**src/rtl/gpu_fill_engine_pkg.sv**
```systemverilog
// -----------------------------------------------------------------------------
// gpu_fill_engine_pkg
//   Shared definitions for the rectangle fill engine: screen coordinate widths,
//   last valid screen column/row, the fill FSM state encoding and the helpers
//   that clamp a coordinate onto the visible screen.
// -----------------------------------------------------------------------------
package gpu_fill_engine_pkg;

  localparam int WIDTH_BITS  = 10;
  localparam int HEIGHT_BITS = 9;

  // Last valid column/row of the 640x480 screen.
  localparam logic [WIDTH_BITS-1:0]  GPU_MAX_X = 10'd639;
  localparam logic [HEIGHT_BITS-1:0] GPU_MAX_Y = 9'd479;

  typedef enum logic [1:0] {
    FILL_IDLE = 2'd0,
    FILL_RUN  = 2'd1,
    FILL_DONE = 2'd2
  } fill_state_e;

  function automatic logic [WIDTH_BITS-1:0] clamp_x(input logic [WIDTH_BITS-1:0] v);
    return (v > GPU_MAX_X) ? GPU_MAX_X : v;
  endfunction

  function automatic logic [HEIGHT_BITS-1:0] clamp_y(input logic [HEIGHT_BITS-1:0] v);
    return (v > GPU_MAX_Y) ? GPU_MAX_Y : v;
  endfunction

endpackage : gpu_fill_engine_pkg

```
**src/rtl/gpu_fill_engine.sv**
```systemverilog
// -----------------------------------------------------------------------------
// gpu_fill_engine
//   Raster-scan rectangle fill generator. Given two opposite corners it emits
//   one pixel coordinate per cycle, left-to-right then top-to-bottom, and
//   yields to the line rasterizer whenever that block owns the pixel bus.
//
// Ports
//   clk            system clock, rising edge
//   n_rst          asynchronous active-low reset
//   start_i        request a fill (sampled in IDLE only)
//   abort_i        cancel the fill in progress
//   x1_i, y1_i     corner A
//   x2_i, y2_i     corner B
//   line_active_i  line rasterizer owns the pixel bus this cycle (stall)
//   x_fill_o       current fill pixel x (registered)
//   y_fill_o       current fill pixel y (registered)
//   fill_active    x_fill_o/y_fill_o hold a valid pixel
//   busy_o         fill in progress (state is not IDLE)
//   done_o         one-cycle pulse after the last pixel is consumed
// -----------------------------------------------------------------------------
module gpu_fill_engine
  import gpu_fill_engine_pkg::*;
(
  input  logic                   clk,
  input  logic                   n_rst,
  input  logic                   start_i,
  input  logic                   abort_i,
  input  logic [WIDTH_BITS-1:0]  x1_i,
  input  logic [HEIGHT_BITS-1:0] y1_i,
  input  logic [WIDTH_BITS-1:0]  x2_i,
  input  logic [HEIGHT_BITS-1:0] y2_i,
  input  logic                   line_active_i,
  output logic [WIDTH_BITS-1:0]  x_fill_o,
  output logic [HEIGHT_BITS-1:0] y_fill_o,
  output logic                   fill_active,
  output logic                   busy_o,
  output logic                   done_o
);

  fill_state_e            state_q;
  logic [WIDTH_BITS-1:0]  x_q, xmin_q, xmax_q;
  logic [HEIGHT_BITS-1:0] y_q, ymin_q, ymax_q;
  logic                   fill_active_q;
  logic                   done_q;

  // Normalised, clamped bounds of the requested rectangle. Clamping after the
  // min/max gives the same result as clamping each corner first.
  logic [WIDTH_BITS-1:0]  xmin_d, xmax_d;
  logic [HEIGHT_BITS-1:0] ymin_d, ymax_d;

  assign xmin_d = clamp_x((x1_i < x2_i) ? x1_i : x2_i);
  assign xmax_d = clamp_x((x1_i < x2_i) ? x2_i : x1_i);
  assign ymin_d = clamp_y((y1_i < y2_i) ? y1_i : y2_i);
  assign ymax_d = clamp_y((y1_i < y2_i) ? y2_i : y1_i);

  // NOTE: all state, including the latched bounds, is updated with
  // non-blocking assignments so every branch sees the pre-edge values.
  always_ff @(posedge clk or negedge n_rst) begin
    if (!n_rst) begin
      state_q       <= FILL_IDLE;
      x_q           <= '0;
      y_q           <= '0;
      xmin_q        <= '0;
      xmax_q        <= '0;
      ymin_q        <= '0;
      ymax_q        <= '0;
      fill_active_q <= 1'b0;
      done_q        <= 1'b0;
    end else begin
      // NOTE: done_q defaults low each cycle so it can only ever be a pulse;
      // the DONE branch below does not need to clear it explicitly.
      done_q <= 1'b0;
      case (state_q)
        FILL_IDLE: begin
          if (start_i) begin
            xmin_q        <= xmin_d;
            xmax_q        <= xmax_d;
            ymin_q        <= ymin_d;
            ymax_q        <= ymax_d;
            x_q           <= xmin_d;
            y_q           <= ymin_d;
            fill_active_q <= 1'b1;
            state_q       <= FILL_RUN;
          end
        end
        FILL_RUN: begin
          // Abort wins over both consume and stall.
          if (abort_i) begin
            fill_active_q <= 1'b0;
            state_q       <= FILL_IDLE;
          end else if (!line_active_i) begin
            if (x_q < xmax_q) begin
              x_q <= x_q + 1'b1;
            end else if (y_q < ymax_q) begin
              x_q <= xmin_q;
              y_q <= y_q + 1'b1;
            end else begin
              fill_active_q <= 1'b0;
              done_q        <= 1'b1;
              state_q       <= FILL_DONE;
            end
          end
        end
        FILL_DONE: state_q <= FILL_IDLE;
        default:   state_q <= FILL_IDLE;
      endcase
    end
  end

  assign x_fill_o    = x_q;
  assign y_fill_o    = y_q;
  assign fill_active = fill_active_q;
  assign done_o      = done_q;
  assign busy_o      = (state_q != FILL_IDLE);

endmodule : gpu_fill_engine

```
**config.mk**
```make
export PLATFORM = ihp-sg13g2
export DESIGN_NAME = gpu_fill_engine
export DESIGN_NICKNAME = d
export VERILOG_FILES = /design/src/rtl/gpu_fill_engine_pkg.sv /design/src/rtl/gpu_fill_engine.sv
export SDC_FILE = /design/constraint.sdc
export NUM_CORES = 1
export LEC_CHECK = 0
export ABC_AREA = 1
export BUFFER_PORTS_ARGS = -buffer_cell sg13g2_buf_2
export CORE_UTILIZATION = 45
export DETAILED_ROUTE_END_ITERATION = 8
export PLACE_DENSITY = 0.74
export SLEW_MARGIN = 15
export SYNTH_ARGS = -nofsm -noshare
export SYNTH_HDL_FRONTEND = slang
export SYNTH_SLANG_ARGS = --single-unit
```
**constraint.sdc**
```tcl
create_clock -name clk -period 1.2 [get_ports clk]
set_input_delay 0.06 -clock clk [delete_from_list [all_inputs] [get_ports clk]]
set_output_delay 0.06 -clock clk [all_outputs]
set_load 0.01 [all_outputs]
```
After elaboration in Yosys (flattened, before gate mapping)
Cells that the tools add are included.
Word-level totals
  logic and storage cells: 73
  bits of input ports: 43
  output and inout port bits: 22
  register bits: 52
Cells by class
  equal/unequal tests: 10
  magnitude comparators: 8
  add/subtract/negate cells: 2
  multiplexer cells: 37
  reduce and logical (&&, ||, !) cells: 8
Operators by type and width (count)
  $mux 10: 9
  $mux 9: 9
  $gt 10x10->1 const B: 2
  $lt 10x10->1: 2
  $pmux 10 s2: 1
  $gt 9x9->1 const B: 2
  $lt 9x9->1: 2
  $pmux 9 s2: 1
  $ne 3x3->1 const B: 4
  $add 10x1->10 const B: 1
  $mux 1: 10
  $mux 2: 5
  $ne 2x2->1 const B: 5
  $reduce_and 5->1: 2
  $add 9x1->9 const B: 1
  $reduce_and 6->1: 1
  $pmux 2 s2: 1
  $reduce_and 4->1: 1
  $reduce_bool 2->1: 2
  $eq 2x1->1 const B: 1
  $logic_not 2->1: 1
  $pmux 1 s2: 1
  $reduce_and 2->1: 1

Logic depth before layout (Yosys ltp)
Gate-level depths: netlist of the first run.
  word-level depth: 6
  gate-level depth with buffers: 21
  mapped depth without buffers: 19

Least setup slack after synthesis of the first run
No wires, ideal clock.
  path type: reg2reg
  start point: register x_q[0], in the netlist x_fill_o[0]
  end point: register x_q[9], in the netlist x_fill_o[9]
  arrival: 1.234 ns
  stages on the path, launching flop included: 11
  setup time: 0.124 ns
  period minus slack after synthesis: 1.358 ns
  path buffers: 0
  data required time: 1.076 ns
  slack: -0.158 ns
  cells stage by stage: dfrbpq_1 > nand2_1 > nor3_1 > nand2_2 > nor3_1 > nand2_1 > nor2_1 > xnor2_1 > o21ai_1 > nand2b_1 > a21oi_1
Between the ends
  cells in the longest elaborated chain, start to end: 5
  elaborated cells on any way between the ends: 8
  classes of those cells: add/sub: 1; order compare: 1; eq/ne: 1; mux: 4; reduce/logical: 1
RTL lines
  from (decl): line gpu_fill_engine.sv:41  | logic [WIDTH_BITS-1:0] x_q, xmin_q, xmax_q;
  from (signal assigned): line gpu_fill_engine.sv:80  | x_q <= xmin_d;
  from (signal assigned): line gpu_fill_engine.sv:93  | x_q <= x_q + 1'b1;
  from (signal assigned): line gpu_fill_engine.sv:95  | x_q <= xmin_q;
  $add 10x1->10 / $lt 10x10->1 (equally long branches): line gpu_fill_engine.sv:93, gpu_fill_engine.sv:92
  $mux 10: line gpu_fill_engine.sv:92  | if (x_q < xmax_q) begin
  $mux 10: line gpu_fill_engine.sv:91  | end else if (!line_active_i) begin
  $mux 10: line gpu_fill_engine.sv:88  | if (abort_i) begin
  $pmux 10 s2: line gpu_fill_engine.sv:73  | case (state_q)
Parallel ways exist; a longest one is shown, timed or not. The select of a mux whose other input is x is not followed.
A chain may end at the register's enable or synchronous reset.

Worst setup path in the final report of the first run
  start point: register x_q[0], in the netlist x_fill_o[0]
  end point: register x_q[8], in the netlist x_fill_o[8]
Same word-level chain as after synthesis.

==> impl_metrics.py, run 1 <==
metrics = {
    "run_status": {
        "status": "finished with violations",
        "violations": "setup timing",
    },
    "timing": {
        "slew_headroom_pct": 90.8,
        "final-hold-violation-count": 0,
        "tightest_slew_ns": 0.230,
        "layout_setup_ws_ns": -0.240,
        "rsz0062_at_grt": "true",
        "finalSetupViolCount": 23,
        "fin_crit_ns": 1.44,
        "fin_crit_sh_pct": 120,
        "maxSlewViolCount": 0,
        "setup_tns_ns": -4.46,
        "hold-worst-slack_ns": 0.0787,
        "fin_skew_ns": 0.00748,
        "drv_fanout": 0,
        "max_freq_mhz": 695,
    },
    "global_route": {
        "grtUsageTotal_pct": 8.30,
        "grt_max_degree": 9,
        "grt_pass1_vias": 4293,
        "grt-ovfl-total": 0,
        "grt_pass1_wl_mm": 24.1,
        "antenna_found_initial": 0,
    },
    "detailed_routing": {
        "drt_wl_total_mm": 15.2,
        "drt_iter0_markers": 287,
        "drtAntennaViolNets": 0,
        "vias_per_cell": 5.49,
        "vias": 4223,
        "drt-pass1-iter-count": 4,
        "wl_per_cell_um": 19.7,
        "route.detailed.drc": 0,
    },
    "critical_path": {
        "worstPathArrival_ns": 1.55,
        "worstSetupPathType": "flop to flop",
        "crit_path_cell_trace": "nand2b_1 > o21ai_1 > o21ai_1 > nand2_1 > nand2_2 > nand2_2 > nand2_2 > nand2_2 > nand2_2 > nand2_1 > nand2_2 > nand3_1 > nand2_2 > buf_8 > nor2b_1 > a22oi_1",
        "critPathSlowestCell": "dfrbpq_2",
        "cp_max_fo": 6,
        "cpMostUsedCell": "nand2_2",
        "start_kind": "flop",
        "max_stage_delay_ns": 0.19,
        "cp.required_ns": 1.31,
        "cp-end-kind": "flop",
    },
    "synthesis": {
        "synth_cell_type_count": 25,
        "synth.yosys.seq_area_share_pct": 38.2,
        "ys_top_cells_by_area": "dfrbpq_1 (38%), nand2_1 (15%), o21ai_1 (6.7%)",
        "synth_cells": 544,
        "synth_top_area_share_pct": 38.2,
        "synth_ff_type": "dfrbpq_1",
        "avgSynthCellArea_um2": 12.3,
        "yosysTopAreaCell": "dfrbpq_1",
        "ys_ff_latch": 52,
        "syn_area_mm2": 0.00666,
        "synthesis.nets": 587,
        "synth_warnings": 1,
    },
    "place": {
        "finalWeightedCongestion": 0.509,
        "hpwl_mm": 12.2,
        "post-place-ws_ns": -0.233,
        "place_inst": 747,
        "port-buffer-count": 64,
    },
    "cells_and_area": {
        "final_util_pct": 64.5,
        "fin_cells": 769,
        "n_antenna_cell": 0,
        "final_cell_mix": "buf_1 (134), nand2_1 (102), buf_2 (76)",
        "fillers": 791,
        "drive_above_1_share_pct": 28.2,
        "multiInputGateArea_mm2": 0.00383,
        "areaGrowthSynthToFinish_pct": 37.1,
        "nets": 810,
        "regArea_mm2": 0.00256,
        "final_common_cell": "buf_1",
    },
    "floorplanning": {
        "fp-row-count": 31,
        "core_area_mm2": 0.0142,
        "start_util_pct": 47.0,
        "io_pins": 65,
        "die_h_um": 157,
        "n_tap_cell": 0,
        "dieArea_mm2": 0.0246,
        "die_w_um": 157,
    },
    "power": {
        "p_leak_nw": 368,
        "ir_drop_mv": 14.1,
        "p_per_area_mw_per_mm2": 946,
    },
    "cts": {
        "h-tree-depth": 3,
        "clockBufferDepth": 2,
        "tritoncts": "done",
        "clock_latency_ns": 0.23,
        "cts_root_buffer": "buf_4",
        "numCtsBuffers": 9,
        "path_clk_slew_ns": 0.05,
        "clock-sinks": 52,
    },
    "run": {
        "cap_violations": 0,
    },
    "min_path": {
        "hold_class": "input pin to async pin",
    },
}
final timing paths:
kind	slack [ns]	endpoint	cells past startpoint	start
max	-0.24	x_fill_o[8]	16	x_fill_o[0]
min	0.08	y_fill_o[5]	1	n_rst
max reg2reg	-0.24	x_fill_o[8]	16	x_fill_o[0]
min reg2reg	0.29	fill_active	2	fill_active
max in group asynchronous	0.65	xmin_q[3]	4	n_rst
min in group clk	0.08	ymax_q[8]	3	y2_i[8]
cells in the mapped netlist, types with 3 or more instances:
master and number:
xnor2_1 8, nor3_1 7, inv_4 3, mux2_1 7, buf_1 9, a21oi_1 47
buf_4 3, dfrbpq_1 52, o21ai_1 49, nor2_2 3, a21oi_2 8, nand3_1 18
nand2_1 138, a22oi_1 21, nand2_2 11, nor2b_1 5, nor2_1 52, buf_2 7
nand2b_1 21, inv_2 3, inv_1 66
report_power, final:
part           total [mW]  switching [mW]  internal, mW
sequential           3.68           0.305          3.37
combinational        4.30            2.36          1.94
clock               0.668           0.381         0.287
total                8.65            3.04          5.60
critical path, delay by kind of cell (launching register included):
kind	cells	cell delay, ns
buf+inv	1	0.13
compound gates	3	0.24
flops	1	0.19
simple gates	12	0.74
layer usage:
layer   routed length, µm  global-route usage (%)  vias to the layer above
Metal5                  0                       0                        -
Metal4                497                  0.0186                        0
Metal3               6850                    13.8                       97
Metal2               7830                    20.0                     1886
Metal1                  -                       -                     2240
area by class of cell:
cell class / instances / share of cell area [%]
Multi-Input combinational cell: 401 / 41.9
Clock buffer: 9 / 1.43
Clock inverter: 4 / 0.238
Timing Repair Buffer: 231 / 23.6
Inverter: 72 / 4.88
Sequential cell: 52 / 28.0
cells by family (layout without fill, tap and decap cells):
group,after synthesis,after routing,synth area share (%)
flip-flops,52,52,38.2
AND/OR/NAND/NOR,259,259,30.7
multiplexers,7,7,1.91
buffers and inverters,91,316,8.79
AO/OA/AOI/OAI,127,127,18.7
XOR/XNOR,8,8,1.74
through the flow:
stage,instance area (µm²),power (mW)
2_1_floorplan,6750,5.89
4_1_cts,8740,8.37
6_report,9140,8.65
3_3_place_gp,8410,7.27
5_1_grt,9140,9.20
3_5_place_dp,8420,7.42
state kept, by name, summed over array words and instances, names as in the netlist:
| signal | count |
|---|---|
| xmin_q | 10 |
| state_q | 2 |
| done_o | 1 |
| fill_active | 1 |
| ymax_q | 9 |
| y_fill_o | 9 |
| xmax_q | 10 |
| x_fill_o | 10 |
what timing repair did:
action / 4_1_cts / 5_1_grt
hold buffers: 1 / 0
setup endpoints to repair: 30 / 40
resized for setup: 29 / 66
setup buffers: 2 / 7
pin swaps: 8 / 30
hold endpoints to repair: 2 / 0
(Power assumes the default switching activity.)
==> inputs of run 2 (changes only) <==
Settings changed: MAX_ROUTING_LAYER from default to Metal4.
==> impl_metrics.py, run 2 (synthesis results as in run 1) <==
metrics = {
    "run_status": {
        "status": "finished with violations",
        "violations": "setup timing",
    },
    "timing": {
        "fin_skew_ns": 0.00904,
        "fin_crit_sh_pct": 120,
        "finalSetupViolCount": 23,
        "final-hold-violation-count": 0,
        "fin_crit_ns": 1.44,
        "drv_fanout": 0,
        "setup_tns_ns": -4.46,
        "rsz0062_at_grt": "true",
        "tightest_slew_ns": 0.244,
        "max_freq_mhz": 696,
        "slew_headroom_pct": 90.3,
        "maxSlewViolCount": 0,
        "layout_setup_ws_ns": -0.237,
    },
    "detailed_routing": {
        "drt-pass1-iter-count": 4,
        "drtAntennaViolNets": 0,
        "vias_per_cell": 5.53,
        "vias": 4256,
        "route.detailed.drc": 0,
        "wl_per_cell_um": 19.9,
        "drt_iter0_markers": 322,
        "drt_wl_total_mm": 15.3,
    },
    "cts": {
        "clock_latency_ns": 0.24,
        "cts_root_buffer": "buf_4",
        "clockBufferDepth": 2,
        "path_clk_slew_ns": 0.06,
        "tritoncts": "done",
        "h-tree-depth": 3,
        "clock-sinks": 52,
        "numCtsBuffers": 9,
    },
    "critical_path": {
        "worstSetupPathType": "flop to flop",
        "reg2reg_from": "ymax_q[0]",
        "cp_max_fo": 8,
        "start_kind": "flop",
        "max_stage_delay_ns": 0.20,
        "crit_path_cell_trace": "nor2b_1 > o21ai_1 > a21oi_1 > nor2b_1 > o21ai_1 > a22oi_1 > nand2b_1 > nand2_2 > nand2_2 > buf_8 > nor2_2 > nand2_2 > nand2_2",
        "cp_top_family": "simple AND/OR/NAND/NOR gates",
        "cp-end-kind": "flop",
        "cpMostUsedCell": "nand2_2",
        "cp.required_ns": 1.33,
        "critPathSlowestCell": "dfrbpq_2",
        "crit_buf_inv": 1,
        "critPathLaunch": "ymax_q[0]",
        "worstPathArrival_ns": 1.56,
    },
    "cells_and_area": {
        "fin_cells": 769,
        "final_cell_mix": "buf_1 (134), nand2_1 (101), buf_2 (76)",
        "stdcell_area_mm2": 0.00914,
        "areaGrowthSynthToFinish_pct": 37.2,
        "final_common_cell": "buf_1",
        "n_antenna_cell": 0,
        "nets": 810,
        "drive_above_1_share_pct": 28.2,
    },
    "floorplanning": {
        "die_w_um": 157,
        "start_util_pct": 47.0,
        "fp-row-count": 31,
        "n_tap_cell": 0,
        "io_pins": 65,
        "dieArea_mm2": 0.0246,
        "core_area_mm2": 0.0142,
        "die_h_um": 157,
    },
    "global_route": {
        "grt_max_degree": 9,
        "antenna_found_initial": 0,
        "grt-ovfl-total": 0,
        "grt_pass1_vias": 4302,
        "grtUsageTotal_pct": 11.5,
        "grt_pass1_wl_mm": 24.3,
    },
    "place": {
        "port-buffer-count": 64,
        "finalWeightedCongestion": 0.634,
        "dpl-instance-area_mm2": 0.00842,
        "post-place-ws_ns": -0.233,
        "place_inst": 747,
        "hpwl_mm": 12.2,
    },
    "run": {
        "cap_violations": 0,
    },
    "power": {
        "p_leak_nw": 368,
        "ir_drop_mv": 14.3,
        "p_per_area_mw_per_mm2": 948,
    },
    "min_path": {
        "hold_class": "input pin to async pin",
    },
}
run 2: cell types whose count changed in the layout (fill, tap and decap cells not counted):
cell | previous run | this run
nand2_1 | 102 | 101
nand2_2 | 47 | 48
dfrbpq_1 | 47 | 48
dfrbpq_2 | 5 | 4
run 2: through the flow:
step / utilization, % / total power, mW / hold slack (ns)
3_5_place_dp: 59.4 / 7.42 / 0.220
5_1_grt: 64.5 / 9.22 / 0.0734
4_1_cts: 61.7 / 8.37 / 0.0669
3_3_place_gp: 59.3 / 7.27 / 0.204
2_1_floorplan: - / 5.89 / 0.119
6_report: 64.5 / 8.67 / 0.0764
run 2: path summary, 6_finish.rpt:
path                          endpoint  slack (ns)  cells past startpoint
setup / recovery           y_fill_o[3]       -0.24                     13
hold / removal             y_fill_o[5]        0.08                      1
setup reg to reg           y_fill_o[3]       -0.24                     13
hold reg to reg            fill_active        0.29                      2
max in group asynchronous    xmax_q[1]        0.63                      4
min in group clk             ymax_q[8]        0.08                      3
run 2: final cells by class:
type                            instances  area, µm²
Timing Repair Buffer                  231       2150
Clock buffer                            9        131
Fill cell                             791       5030
Clock inverter                          4       21.8
Sequential cell                        52       2550
Inverter                               72        446
Multi-Input combinational cell        401       3830
run 2: power by group:
part | switching (mW) | total [mW] | internal, mW
sequential | 0.305 | 3.68 | 3.37
clock | 0.388 | 0.675 | 0.287
combinational | 2.37 | 4.32 | 1.94
total | 3.06 | 8.67 | 5.60
run 2: what timing repair did:
action	in CTS	in global routing
gates resized for setup	29	66
setup endpoints to repair	30	40
pin swaps	8	30
hold endpoints to repair	2	0
hold buffers	1	0
setup buffers	2	7
run 2: per-layer routing:
layer | track usage (%) | wire, µm
Metal5 | - | 0
Metal4 | 0.0186 | 511
Metal3 | 13.8 | 6900
Metal2 | 20.1 | 7900
==> inputs of run 3 (changes only) <==
Settings changed: BUFFER_PORTS_ARGS -buffer_cell sg13g2_buf_2 to default, DONT_BUFFER_PORTS from default to 1, PLACE_DENSITY 0.74 to 0.68.
==> impl_metrics.py, run 3 (synthesis results as in run 1) <==
metrics = {
    "run_status": {
        "status": "finished with violations",
        "violations": "fanout limit, setup timing",
    },
    "global_route": {
        "busiest_layer": "Metal2",
        "grtUsageTotal_pct": 10.9,
        "grt_use_metal4_pct": 0,
        "antenna_found_initial": 0,
        "grt_pass1_vias": 3967,
        "grt-ovfl-total": 0,
        "metal2_usage_pct": 18.0,
        "grt_max_degree": 53,
        "groute.layer.metal3.usage_pct": 13.8,
        "grt_pass1_wl_mm": 22.6,
    },
    "timing": {
        "setup_tns_ns": -3.26,
        "drv_fanout": 1,
        "max_freq_mhz": 713,
        "finalSetupViolCount": 21,
        "layout_setup_ws_ns": -0.203,
        "fin_skew_ns": 0.00693,
        "rsz0062_at_grt": "true",
        "maxSlewViolCount": 0,
        "final-hold-violation-count": 0,
        "fin_crit_ns": 1.40,
        "tightest_slew_ns": 0.203,
        "hold-worst-slack_ns": 0.0177,
        "slew_headroom_pct": 91.9,
        "fin_crit_sh_pct": 117,
    },
    "detailed_routing": {
        "drt_iter0_markers": 153,
        "route.detailed.drc": 0,
        "drt-pass1-iter-count": 4,
        "wl_per_cell_um": 19.9,
        "vias_per_cell": 5.50,
        "drtAntennaViolNets": 0,
        "drt_wl_total_mm": 13.8,
        "vias": 3816,
    },
    "critical_path": {
        "cp.required_ns": 1.31,
        "crit_path_cell_trace": "buf_2 > nand2_1 > nor3_2 > nand2_2 > nor3_1 > nand2_1 > nor2_1 > xnor2_1 > o21ai_1 > nand2b_1 > a21oi_1",
        "worstSetupPathType": "flop to flop",
        "cp_top_family": "simple AND/OR/NAND/NOR gates",
        "max_stage_delay_ns": 0.21,
        "cpMostUsedCell": "nand2_1",
        "start_kind": "flop",
        "crit_buf_inv": 1,
        "worstPathArrival_ns": 1.52,
        "cp-end-kind": "flop",
        "critPathSlowestCell": "dfrbpq_2",
        "cp_max_fo": 4,
    },
    "place": {
        "port-buffer-count": 0,
        "hpwl_mm": 11.0,
        "place_inst": 671,
        "finalWeightedCongestion": 0.627,
        "dpl-instance-area_mm2": 0.00773,
        "post-place-ws_ns": -0.201,
    },
    "cells_and_area": {
        "nets": 735,
        "drive_above_1_share_pct": 17.0,
        "stdcell_area_mm2": 0.00830,
        "regArea_mm2": 0.00255,
        "areaGrowthSynthToFinish_pct": 24.5,
        "final_util_pct": 58.5,
        "multiInputGateArea_mm2": 0.00372,
        "final_common_cell": "nand2_1",
        "fin_cells": 694,
        "final_cell_mix": "nand2_1 (126), buf_1 (121), inv_1 (65)",
        "fillers": 823,
        "n_antenna_cell": 0,
    },
    "run": {
        "cap_violations": 0,
    },
    "cts": {
        "h-tree-depth": 3,
        "clock_latency_ns": 0.24,
        "numCtsBuffers": 9,
        "clock-sinks": 52,
        "clockBufferDepth": 2,
        "cts_root_buffer": "buf_4",
        "path_clk_slew_ns": 0.05,
        "tritoncts": "done",
    },
    "floorplanning": {
        "n_tap_cell": 0,
        "io_pins": 65,
        "fp-row-count": 31,
        "start_util_pct": 47.0,
        "dieArea_mm2": 0.0246,
        "core_area_mm2": 0.0142,
        "die_h_um": 157,
        "die_w_um": 157,
    },
    "power": {
        "p_per_area_mw_per_mm2": 992,
        "p_leak_nw": 409,
        "power_mw": 8.23,
        "ir_drop_mv": 10.2,
    },
    "min_path": {
        "hold_class": "input pin to flop",
    },
}
==> run 3: worst register-to-register path, delay by kind of cell (launching register included) <==
family	cells	stage delay [ns]
simple gates	7	0.69
flops	1	0.21
buf+inv	1	0.12
xor+xnor	1	0.08
compound gates	2	0.17
==> run 3: routing by layer <==
| layer | routed length, µm | part of all wire [%] |
|---|---|---|
| Metal5 | 0 | 0 |
| Metal4 | 158 | 1.1 |
| Metal3 | 6810 | 49 |
| Metal2 | 6860 | 50 |
==> run 3: where the power goes <==
| part | switching (mW) | internal (mW) | total (mW) |
|---|---|---|---|
| combinational | 2.17 | 1.72 | 3.89 |
| sequential | 0.299 | 3.37 | 3.67 |
| clock | 0.388 | 0.287 | 0.676 |
==> run 3: final timing paths <==
check | startpoint | end | slack, ns | cells past startpoint
setup reg to reg | x_fill_o[1] | x_fill_o[9] | -0.20 | 11
min in group asynchronous | n_rst | y_fill_o[4] | 0.04 | 1
setup / recovery | x_fill_o[1] | x_fill_o[9] | -0.20 | 11
max in group asynchronous | n_rst | xmax_q[0] | 1.09 | 1
hold / removal | x2_i[2] | xmax_q[2] | 0.02 | 2
hold reg to reg | xmin_q[8] | xmin_q[8] | 0.32 | 2
==> run 3: timing repair <==
action / CTS / global route
gates cloned: 0 / 0
setup endpoints to repair: 23 / 35
gates resized for setup: 37 / 17
endpoints found under the hold margin: 59 / 53
hold buffers: 7 / 2
setup buffers: 2 / 0
pin swaps: 10 / 4
==> run 3: cell type report <==
cell class                 count  area share (%)
clock buffer                   9            1.57
clock inverter                 4           0.262
inverter                      72            5.23
multi-input combinational    401            44.8
sequential                    52            30.8
timing repair buffer         156            17.3
